[config.mk]
export PLATFORM = asap7
export DESIGN_NAME = pipe_stage_elastic
export DESIGN_NICKNAME = d
export VERILOG_FILES = /design/src/rtl/pipe_pkg.sv /design/src/rtl/pipe_slot.sv /design/src/rtl/pipe_stage_elastic.sv
export SDC_FILE = /design/constraint.sdc
export NUM_CORES = 1
export LEC_CHECK = 0
export BUFFER_PORTS_ARGS = -buffer_cell BUFx4_ASAP7_75t_R
export CAP_MARGIN = 20
export CORE_MARGIN = 2.5
export CORE_UTILIZATION = 40
export CORNER = TC
export CTS_CLUSTER_SIZE = 10
export DETAILED_ROUTE_END_ITERATION = 7
export PLACE_DENSITY = 0.73
export REMOVE_ABC_BUFFERS = 1
export SYNTH_ARGS = -nofsm -noshare
export SYNTH_HDL_FRONTEND = slang
export SYNTH_HIERARCHICAL = 1
export SYNTH_MINIMUM_KEEP_SIZE = 0
export SYNTH_SLANG_ARGS = --single-unit
[constraint.sdc]
# times in ps, capacitances in fF
create_clock -name clk -period 735 [get_ports clk]
set_input_delay 36.75 -clock clk [delete_from_list [all_inputs] [get_ports clk]]
set_output_delay 36.75 -clock clk [all_outputs]
set_load 2 [all_outputs]
[src/rtl/pipe_pkg.sv]
// Shared types and constants for the elastic pipeline boundary register.
// The state encoding doubles as the occupancy count driven on the level port.
package pipe_pkg;

  localparam int DEFAULT_DATA_W = 64;
  localparam int DEFAULT_CTRL_W = 8;

  localparam int CTRL_REGWRITE = 0;
  localparam int CTRL_MEMREAD  = 1;
  localparam int CTRL_MEMWRITE = 2;
  localparam int CTRL_MEMREG   = 3;
  localparam int CTRL_JUMP     = 4;

  typedef enum logic [1:0] {
    EMPTY = 2'd0,
    ONE   = 2'd1,
    FULL  = 2'd2
  } pipe_state_e;

endpackage

[src/rtl/pipe_slot.sv]
// One pipeline entry: valid bit plus data and control bundles.
// Clearing an entry drops valid and zeroes control; the data bundle is left stale.
module pipe_slot #(
  parameter int DATA_W = 64,
  parameter int CTRL_W = 8
) (
  input  logic              clk,
  input  logic              reset,
  input  logic              load,
  input  logic              clear,
  input  logic [DATA_W-1:0] din,
  input  logic [CTRL_W-1:0] cin,
  output logic              valid,
  output logic [DATA_W-1:0] data,
  output logic [CTRL_W-1:0] ctrl
);

  logic              valid_q, valid_d;
  logic [DATA_W-1:0] data_q, data_d;
  logic [CTRL_W-1:0] ctrl_q, ctrl_d;

  // Clear wins over load so a kill can never leave live control bits behind.
  always_comb begin
    valid_d = valid_q;
    data_d  = data_q;
    ctrl_d  = ctrl_q;
    if (clear) begin
      valid_d = 1'b0;
      ctrl_d  = '0;
    end else if (load) begin
      valid_d = 1'b1;
      data_d  = din;
      ctrl_d  = cin;
    end
  end

  always_ff @(posedge clk or posedge reset) begin
    if (reset) begin
      valid_q <= 1'b0;
      data_q  <= '0;
      ctrl_q  <= '0;
    end else begin
      valid_q <= valid_d;
      data_q  <= data_d;
      ctrl_q  <= ctrl_d;
    end
  end

  assign valid = valid_q;
  assign data  = data_q;
  assign ctrl  = ctrl_q;

endmodule

[src/rtl/pipe_stage_elastic.sv]
// Valid/ready pipeline boundary register with optional two-entry skid buffer,
// synchronous flush that kills control bits, and an occupancy output.
module pipe_stage_elastic
  import pipe_pkg::*;
#(
  parameter int DATA_W = DEFAULT_DATA_W,
  parameter int CTRL_W = DEFAULT_CTRL_W,
  parameter int SKID   = 1
) (
  input  logic              clk,
  input  logic              reset,
  input  logic              flush,
  input  logic              in_valid,
  output logic              in_ready,
  input  logic [DATA_W-1:0] in_data,
  input  logic [CTRL_W-1:0] in_ctrl,
  output logic              out_valid,
  input  logic              out_ready,
  output logic [DATA_W-1:0] out_data,
  output logic [CTRL_W-1:0] out_ctrl,
  output logic [1:0]        level
);

  pipe_state_e state_q, state_d;
  logic        in_ready_q, in_ready_d;
  logic        accept, issue;
  logic        head_load, head_clear, skid_load, skid_clear;
  logic        head_valid, skid_valid;
  logic [DATA_W-1:0] head_data, skid_data, head_din;
  logic [CTRL_W-1:0] head_ctrl, skid_ctrl, head_cin;

  // in_ready_q is low through reset; without a skid slot it also gates the comb path.
  assign in_ready = (SKID != 0) ? in_ready_q : (in_ready_q & (~head_valid | out_ready));
  assign accept   = in_valid & in_ready;
  assign issue    = head_valid & out_ready;

  // The skid slot is only valid in FULL, where it is the sole source for a head refill.
  assign head_din = skid_valid ? skid_data : in_data;
  assign head_cin = skid_valid ? skid_ctrl : in_ctrl;

  always_comb begin
    state_d    = state_q;
    head_load  = 1'b0;
    head_clear = 1'b0;
    skid_load  = 1'b0;
    skid_clear = 1'b0;
    if (flush) begin
      state_d    = EMPTY;
      head_clear = 1'b1;
      skid_clear = 1'b1;
    end else begin
      case (state_q)
        EMPTY: begin
          if (accept) begin
            state_d   = ONE;
            head_load = 1'b1;
          end
        end
        ONE: begin
          if (accept && issue) begin
            head_load = 1'b1;
          end else if (accept && (SKID != 0)) begin
            state_d   = FULL;
            skid_load = 1'b1;
          end else if (issue) begin
            state_d    = EMPTY;
            head_clear = 1'b1;
          end
        end
        FULL: begin
          if (issue) begin
            state_d    = ONE;
            head_load  = 1'b1;
            skid_clear = 1'b1;
          end
        end
        default: begin
          state_d    = EMPTY;
          head_clear = 1'b1;
          skid_clear = 1'b1;
        end
      endcase
    end
    in_ready_d = (state_d != FULL);
  end

  always_ff @(posedge clk or posedge reset) begin
    if (reset) begin
      state_q    <= EMPTY;
      in_ready_q <= 1'b0;
    end else begin
      state_q    <= state_d;
      in_ready_q <= in_ready_d;
    end
  end

  pipe_slot #(.DATA_W(DATA_W), .CTRL_W(CTRL_W)) u_head (
    .clk   (clk),
    .reset (reset),
    .load  (head_load),
    .clear (head_clear),
    .din   (head_din),
    .cin   (head_cin),
    .valid (head_valid),
    .data  (head_data),
    .ctrl  (head_ctrl)
  );

  generate
    if (SKID != 0) begin : g_skid
      pipe_slot #(.DATA_W(DATA_W), .CTRL_W(CTRL_W)) u_skid (
        .clk   (clk),
        .reset (reset),
        .load  (skid_load),
        .clear (skid_clear),
        .din   (in_data),
        .cin   (in_ctrl),
        .valid (skid_valid),
        .data  (skid_data),
        .ctrl  (skid_ctrl)
      );
    end else begin : g_no_skid
      assign skid_valid = 1'b0;
      assign skid_data  = '0;
      assign skid_ctrl  = '0;
    end
  endgenerate

  assign out_valid = head_valid;
  assign out_data  = head_data;
  assign out_ctrl  = head_ctrl;
  assign level     = state_q;

endmodule
==> results_dict.tcl, run 1 <==
set metrics [dict create \
    nets 1240 \
    viasPerCell 6.52 \
    grt.total_usage 0.0684 \
    max_cap_violations 0 \
    cts_buffers 17 \
    async_flop_share 1.00 \
    drive_gt1_frac 0.425 \
    core_um2 276 \
    synth.top_cells.by_count "152 x INVx1, 149 x DFFASRHQNx1, 133 x OA21x2, 128 x OR3x1, 75 x AO21x1" \
    fin_skew_ps 6.87 \
    hold_class "primary input to register" \
    ys.flop_type "DFFASRHQNx1" \
    wire_per_inst_um 2.10 \
    die_y_um 21.8 \
    avgSynthCellArea_um2 0.137 \
    rrSetupSlack_ps 295 \
    clock-root-buffer "BUFx4" \
    cts.clk_slew.worst_paths_ps 19 \
    ys_ff_latch 149 \
    gp_congestion 0.519 \
    cts_buffer_depth 2 \
    cp-start-kind "register" \
    rsz0062_at_grt "false" \
    start_util 0.409 \
    diodes 0 \
    cts_resized 0 \
    overflow 0 \
    clkSinkCount 149 \
    netlist_instances 824 \
    drcViolationCount 0 \
    fin_crit_sh 0.599 \
    finalCriticalPeriod_ps 440 \
    holdWs_ps 4.52 \
    grt_max_degree 81 \
    clock_latency_ps 85 \
    fin_area_um2 144 \
    cts_setup_buffers 0 \
    netlist_area_um2 113 \
    cp.required_ps 798 \
    grt_pass1_vias 7651 \
    finalMaxSlewViolations 0 \
    vdd_ir_drop_max_mv 1.81 \
    routed-via-count 8462 \
    n_fill_cell 1455 \
    ys_top_cells_by_area "DFFASRHQNx1 50%, OA21x2 12%, OR3x1 9.9%" \
    run_status "finished clean" \
    ys_warn_count 34 \
    p_leak_nw 109 \
    fmax_mhz 2270 \
    dpl.hpwl_um 1700 \
    routed_wl_um 2720 \
    worstMarginPinSlew_ps 269 \
    dr.pass1.iters 4 \
    min_from "in_data[34]" \
    timing.rr.start "in_ready$_DFF_PP0_" \
    die_x_um 21.8 \
    synth_most_common_cell "INVx1" \
    synth_top_cell_by_area "DFFASRHQNx1" \
    die-area_um2 475 \
    r2r_end "u_head/data[54]$_DFFE_PP0P_" \
    syn2layout_area_growth_pct 27.4 \
    critical_path_class "register to register" \
    ios 153 \
    setup_viol 0 \
    drt-initial-drc-count 159 \
    cts_tree "done" \
    finalHoldViolCount 0 \
    synth.distinct_cells 25 \
    fp-row-count 61 \
    timing.slew.headroom 0.159 \
    min_path_cells 3 \
    grt_pass1_wl_um 4200 \
    yosysTopAreaCellShare 0.501 \
    rr_worst_depth 7 \
    fin_tns_setup_ps 0 \
    htreeDepth 4 \
    min_to "g_skid.u_skid/data[34]$_DFFE_PP0P_" \
    port_buffers 152 \
    worstSetupEndpointType "register" \
    dpl_cell_area_um2 132 \
    yosysSeqAreaShare 0.501 \
    powerDensity_nw_per_um2 6150 \
    crit_arrival_ps 504 \
    utilization 0.521 \
    worst-path-max-fanout 65 \
    power.total_w 0.000883 \
    ant_nets 0 \
]
## routing by layer
layer / vias to the layer above / GRT usage / wire, um
M1: 3171 / - / -
M2: 4695 / 0.158 / 1070
M3: 508 / 0.125 / 1270
M4: 88 / 0.0266 / 277
M5: 0 / 0.0271 / 110
M6: 0 / 0 / 0
M7: - / 0 / 0
## final cells by class
cell class | instances | area, um^2 | share of cell area
sequential | 149 | 56.5 | 0.393
tie | 149 | 6.52 | 0.0454
clock inverter | 12 | 1.59 | 0.0111
inverter | 160 | 7.29 | 0.0507
timing repair buffer | 232 | 22.1 | 0.154
clock buffer | 20 | 3.69 | 0.0257
multi-input combinational | 454 | 42.4 | 0.295
tap | 122 | 3.56 | 0.0248
## worst max path at each step
stage                                          startpoint                     endpoint  cells after the start
after floorplan           g_skid.u_skid/valid$_DFFE_PP0P_   u_head/data[0]$_DFFE_PP0P_                      5
after global placement                 in_ready$_DFF_PP0_  u_head/data[60]$_DFFE_PP0P_                      7
after detailed placement               in_ready$_DFF_PP0_  u_head/data[54]$_DFFE_PP0P_                      7
after CTS                              in_ready$_DFF_PP0_  u_head/data[37]$_DFFE_PP0P_                      7
after global routing                   in_ready$_DFF_PP0_  u_head/data[42]$_DFFE_PP0P_                      7
final                                  in_ready$_DFF_PP0_  u_head/data[54]$_DFFE_PP0P_                      7
## kinds of logic after synthesis
group,Yosys count,share of synthesized area
compound gates,227,0.198
other cells,3,0.00116
buf+inv,218,0.122
flops,149,0.501
simple gates,227,0.178
## placed cells by master (no fill, tap or decap), drive strengths merged
cell type,count
OR4,1
INV,170
BUF,252
OAI21,1
AOI21,1
DFFASRHQN,149
NOR2,1
AND5,1
AO221,1
AND3,2
OA211,16
OR3,128
AO21,75
NAND2,19
AND2,75
TIEHI,149
OA21,133
CKINVDC,2
## registers in the layout (all words and copies together), names as in the netlist
name and flops:
g_skid.u_skid/data 64, u_head/valid 1, g_skid.u_skid/ctrl 8, u_head/ctrl 8, in_ready 1, g_skid.u_skid/valid 1
level 2, u_head/data 64
## power breakdown
group / switching [W] / internal [W]
Clock: 0.000105 / 0.000111
Sequential: 0.0000242 / 0.000338
Combinational: 0.000137 / 0.000167
Total: 0.000267 / 0.000616
## critical path, stage by stage, from the launching register on
cell	delay, ps
DFFASRHQNx1	66
INVx2	19
AND2x2	26
OAI21x1	10
AO21x2	100
INVx3	49
AND2x4	67
OA21x2	45
## through the flow
stage	cells	setup WS [ps]
after floorplan	912	260
after global placement	1191	309
after detailed placement	1191	302
after CTS	1264	297
after global routing	1298	273
final	1298	295
## what timing repair did
item / in CTS / in global routing
hold endpoints to repair: 42 / 32
hold buffers: 41 / 32
setup endpoints to repair: 0 / 0
(Power assumes the default switching activity.)
==> run 2: changes to the inputs <==
==> constraint.sdc (replaced) <==
# times in ps, capacitances in fF
create_clock -name clk -period 450 [get_ports clk]
set_input_delay 22.5 -clock clk [delete_from_list [all_inputs] [get_ports clk]]
set_output_delay 22.5 -clock clk [all_outputs]
set_load 2 [all_outputs]
==> run 2 against run 1 <==
Effect of this change:
- first-iteration DRC count increased by 23%
- maximum frequency increased by 13%
- utilization is 0.36 points higher
- setup slack lost 230 ps
- critical path type unchanged
- critical endpoint is now u_head/data[53]$_DFFE_PP0P_
- largest cell class unchanged
==> results_dict.tcl, run 2 (synthesized netlist as in run 1, its figures left out) <==
set metrics [dict create \
    fin_skew_ps 5.93 \
    dpl_cell_area_um2 133 \
    rr_worst_depth 8 \
    route.m3.wl_um 1320 \
    cp.required_ps 513 \
    routed-via-count 8630 \
    m2Wirelength_um 1090 \
    crit_top_cell "OA21x2" \
    core_um2 276 \
    cts_buffer_depth 2 \
    fp-row-count 61 \
    finalHoldViolCount 0 \
    min_from "in_data[16]" \
    p_clk_frac 0.252 \
    start_util 0.409 \
    ios 153 \
    max_cap_violations 0 \
    grt_pass1_vias 7835 \
    power_frac_comb 0.342 \
    rsz0062_at_grt "false" \
    die_x_um 21.8 \
    m4_length_um 305 \
    routed_wl_um 2810 \
    crit_arrival_ps 452 \
    nets 1263 \
    worstMarginPinSlew_ps 294 \
    finalCriticalPeriod_ps 390 \
    setup_viol 0 \
    htreeDepth 4 \
    drive_gt1_frac 0.436 \
    slowest_delay_ps 86 \
    vdd_ir_drop_max_mv 2.99 \
    clock_latency_ps 84 \
    mostFrequentLayoutCells "153 x BUFx4, 149 x INVx1, 149 x DFFASRHQNx1, 149 x TIEHIx1, 133 x OA21x2" \
    min_path_cells 4 \
    finalMaxSlewViolations 0 \
    power.internal_w 0.00103 \
    timing.slew.headroom 0.0821 \
    diodes 0 \
    port_buffers 152 \
    rrSetupSlack_ps 60 \
    wire_per_inst_um 2.13 \
    p_sw_w 0.000428 \
    timing.rr.start "level[1]$_DFF_PP0_" \
    ant_nets 0 \
    worst-path-max-fanout 42 \
    final_common_cell "BUFx4" \
    critical_path_depth 8 \
    gp_congestion 0.519 \
    fin_crit_sh 0.866 \
    die_y_um 21.8 \
    p_sw_frac 0.293 \
    cp-start-kind "register" \
    dpl.hpwl_um 1760 \
    grt.total_usage 0.0702 \
    cts.clk_slew.worst_paths_ps 18 \
    syn2layout_area_growth_pct 28.3 \
    cts_buffers 17 \
    crit_slowest_cell "DFFASRHQNx1" \
    cp_cell_sequence "INVx4 > NAND2x1 > NOR2x1 > OA21x2 > INVx3 > BUFx10 > OR3x1 > OA21x2" \
    clkSinkCount 149 \
    drcViolationCount 0 \
    viasPerCell 6.54 \
    grt_max_degree 74 \
    crit_family "buffers and inverters" \
    critical_path_class "register to register" \
    r2r_end "u_head/data[53]$_DFFE_PP0P_" \
    worstSetupEndpointType "register" \
    clock-root-buffer "BUFx4" \
    run_status "finished clean" \
    min_to "g_skid.u_skid/data[16]$_DFFE_PP0P_" \
    fin_area_um2 145 \
    hold_class "primary input to register" \
    powerDensity_nw_per_um2 10100 \
    fmax_mhz 2570 \
    seqPwrFrac 0.406 \
    critPathBufInv 3 \
    p_leak_nw 110 \
    grt_pass1_wl_um 4310 \
    power.total_w 0.00146 \
    die-area_um2 475 \
    cts_tree "done" \
    dr.pass1.iters 4 \
    overflow 0 \
    drt-initial-drc-count 196 \
]
[run 2: cell count changes in the layout (fill, tap and decap cells not counted), sizes merged]
cell     before  now
BUF         252  277
CKINVDC       2    0
INV         170  169
[run 2: power groups by stage]
stage	registers, W	logic (W)	clock network (W)
global route	0.000598	0.000528	0.000382
finish	0.000592	0.000499	0.000367
global placement	0.000599	0.000484	0
CTS	0.000593	0.000504	0.000370
detailed placement	0.000601	0.000487	0
floorplan	0.000597	0.000328	0
[run 2: area by class of cell]
type / instances / area [um^2]
tie: 149 / 6.52
tap: 122 / 3.56
timing repair buffer: 255 / 23.4
sequential: 149 / 56.5
clock buffer: 22 / 4.26
fill: 1425 / 131
multi-input combinational: 454 / 42.4
inverter: 160 / 7.29
clock inverter: 9 / 0.802
[run 2: worst max-delay path by stage]
stage	from	end	slack, ps
finish	level[1]$_DFF_PP0_	u_head/data[53]$_DFFE_PP0P_	60
detailed placement	level[1]$_DFF_PP0_	u_head/data[47]$_DFFE_PP0P_	108
global route	level[1]$_DFF_PP0_	u_head/data[53]$_DFFE_PP0P_	55
CTS	level[1]$_DFF_PP0_	u_head/data[58]$_DFFE_PP0P_	104
global placement	level[1]$_DFF_PP0_	u_head/data[47]$_DFFE_PP0P_	102
floorplan	g_skid.u_skid/valid$_DFFE_PP0P_	u_head/data[0]$_DFFE_PP0P_	-25
[run 2: per-layer routing]
| metal | track usage | part of all wire | vias to the layer above |
|---|---|---|---|
| M7 | 0 | 0 | - |
| M6 | 0 | 0 | 0 |
| M5 | 0.0201 | 0.036 | 2 |
| M4 | 0.0279 | 0.11 | 98 |
| M3 | 0.134 | 0.47 | 527 |
| M2 | 0.162 | 0.39 | 4787 |
| M1 | - | - | 3216 |
[run 2: through the flow]
stage                     std cells  utilization  hold WS, ps  TNS (ps)  setup WS [ps]
after floorplan                 912            -         8.04     -1666          -24.9
after global placement         1194        0.481         36.9         0            102
after detailed placement       1194        0.481         37.1         0            108
after CTS                      1313        0.523        0.821         0            104
after global routing           1320        0.525        0.343         0           55.4
final                          1320        0.525         4.46         0           60.5
[run 2: what timing repair did]
action / 4_1_cts / 5_1_grt
hold buffers: 88 / 7
setup buffers: 0 / 0
gates resized for setup: 0 / 0
endpoints found under the hold margin: 150 / 8
[run 2: worst register-to-register path, stage delays in order (launching register included)]
cell and delay [ps]:
DFFASRHQNx1 86, INVx4 15, NAND2x1 19, NOR2x1 16, OA21x2 32, INVx3 37
BUFx10 75, OR3x1 65, OA21x2 22
==> run 3: changes to the inputs <==
--- a/config.mk
+++ b/config.mk
@@ -12,8 +12,9 @@
 export CORNER = TC
 export CTS_CLUSTER_SIZE = 10
 export DETAILED_ROUTE_END_ITERATION = 7
-export PLACE_DENSITY = 0.73
+export PLACE_DENSITY_LB_ADDON = 0.25
 export REMOVE_ABC_BUFFERS = 1
+export SKIP_LAST_GASP = 1
 export SYNTH_ARGS = -nofsm -noshare
 export SYNTH_HDL_FRONTEND = slang
 export SYNTH_HIERARCHICAL = 1
==> run 3 against run 2 <==
Effect of this change:
- cell count grew 1.1%
- sequential power is essentially flat
- power is essentially flat
- wire length shrank 0.25%
- non-clock buffer count grew 14
- critical endpoint is now u_head/data[57]$_DFFE_PP0P_
==> results_dict.tcl, run 3 (synthesized netlist as in run 1, its figures left out) <==
set metrics [dict create \
    ff_latch_area_um2 56.5 \
    drive_gt1_frac 0.443 \
    grt_pass1_vias 7770 \
    min_path_cells 4 \
    htreeDepth 4 \
    clock-root-buffer "BUFx4" \
    vdd_ir_drop_max_mv 2.95 \
    overflow 0 \
    drt-initial-drc-count 149 \
    holdWs_ps 4.67 \
    routed_wl_um 2800 \
    clock_latency_ps 84 \
    routed-via-count 8570 \
    cts_tree "done" \
    die_y_um 21.8 \
    worstMarginPinSlew_ps 237 \
    nets 1277 \
    cts_buffer_depth 2 \
    crit_arrival_ps 411 \
    die-area_um2 475 \
    max_cap_violations 0 \
    cp-start-kind "register" \
    clkSinkCount 149 \
    setup_viol 0 \
    ant_nets 0 \
    min_from "in_data[57]" \
    final_common_cell "BUFx4" \
    worst-path-max-fanout 64 \
    cp-startpoint "u_head/valid$_DFFE_PP0P_" \
    r2r_end "u_head/data[57]$_DFFE_PP0P_" \
    ios 153 \
    powerDensity_nw_per_um2 9950 \
    dr.pass1.iters 4 \
    min_to "g_skid.u_skid/data[57]$_DFFE_PP0P_" \
    viasPerCell 6.42 \
    timing.rr.start "u_head/valid$_DFFE_PP0P_" \
    fmax_mhz 2880 \
    grt_max_degree 74 \
    run_status "finished clean" \
    route.m3.wl_um 1260 \
    cts_setup_buffers 0 \
    p_leak_nw 112 \
    core_um2 276 \
    instances_no_fill 1335 \
    utilization 0.531 \
    syn2layout_area_growth_pct 29.9 \
    n_fill_cell 1492 \
    m2Wirelength_um 1150 \
    finalMaxSlewViolations 0 \
    dpl.hpwl_um 1810 \
    cts_buffers 17 \
    m4_length_um 275 \
    die_x_um 21.8 \
    fin_skew_ps 5.22 \
    hold_class "primary input to register" \
    grt.total_usage 0.0700 \
    timing.slew.headroom 0.261 \
    fp-row-count 61 \
    critical_path_class "register to register" \
    placedCellCount 1196 \
    fin_crit_sh 0.771 \
    start_util 0.409 \
    multi_input_area_um2 42.4 \
    diodes 0 \
    cts.clk_slew.worst_paths_ps 17 \
    mostFrequentLayoutCells "153 x BUFx4, 149 x INVx1, 149 x DFFASRHQNx1, 149 x TIEHIx1, 133 x OA21x2" \
    worstSetupEndpointType "register" \
    rrSetupSlack_ps 103 \
    rr_worst_depth 6 \
    finalHoldViolCount 0 \
    wire_per_inst_um 2.10 \
    drcViolationCount 0 \
    gp_congestion 0.508 \
    port_buffers 152 \
    grt_pass1_wl_um 4290 \
    rsz0062_at_grt "false" \
    finalCriticalPeriod_ps 347 \
    cp.required_ps 514 \
]
run 3: changes by cell type in the layout (fill, tap and decap cells not counted), sizes merged:
cell	before	now
CKINVDC	0	3
INV	169	168
BUF	277	290
run 3: area by class of cell:
cell class	instances	share of cell area
clock buffer	21	0.0275
timing repair buffer	269	0.167
clock inverter	11	0.0115
inverter	160	0.0498
tap	122	0.0243
multi-input combinational	454	0.290
sequential	149	0.386
tie	149	0.0445
run 3: repair_timing:
action | in CTS | in global routing
hold endpoints to repair | 123 | 19
hold buffers | 88 | 19
gates resized for setup | 0 | 0
run 3: metrics by stage:
stage	cell area [um^2]	setup WS [ps]	total power (W)	setup TNS, ps
global route	146	91.1	0.00151	0
detailed placement	133	112	0.00109	0
CTS	145	108	0.00147	0
floorplan	113	-24.9	0.000925	-1666
global placement	133	117	0.00108	0
finish	146	103	0.00146	0
run 3: routing by layer:
| layer | track usage | vias to the layer above | share of wire |
|---|---|---|---|
| M3 | 0.130 | 455 | 0.45 |
| M6 | 0 | 0 | 0 |
| M2 | 0.166 | 4775 | 0.41 |
| M4 | 0.0274 | 95 | 0.098 |
| M7 | 0 | - | 0 |
| M1 | - | 3245 | - |
| M5 | 0.0205 | 0 | 0.039 |
run 3: worst max-delay path by stage:
stage | end | slack [ps] | cells past startpoint
final | u_head/data[57]$_DFFE_PP0P_ | 103 | 6
after global routing | u_head/data[60]$_DFFE_PP0P_ | 91 | 8
after CTS | u_head/data[60]$_DFFE_PP0P_ | 108 | 8
after detailed placement | u_head/data[61]$_DFFE_PP0P_ | 112 | 8
after global placement | u_head/data[31]$_DFFE_PP0P_ | 117 | 8
after floorplan | u_head/data[0]$_DFFE_PP0P_ | -25 | 5
run 3: where the power goes:
part | leakage, nW | internal [W] | switching (W) | total (W)
logic | 77.6 | 0.000275 | 0.000224 | 0.000500
clock network | 7.25 | 0.000197 | 0.000169 | 0.000366
registers | 26.7 | 0.000552 | 0.0000398 | 0.000592
total | 112 | 0.00102 | 0.000433 | 0.00146
run 3: worst max-delay path: stages (launching register included):
cell and delay (ps):
DFFASRHQNx1 55, INVx1 26, AO21x1 31, AND3x1 27, OA21x2 28, AND2x4 53, OA21x2 49
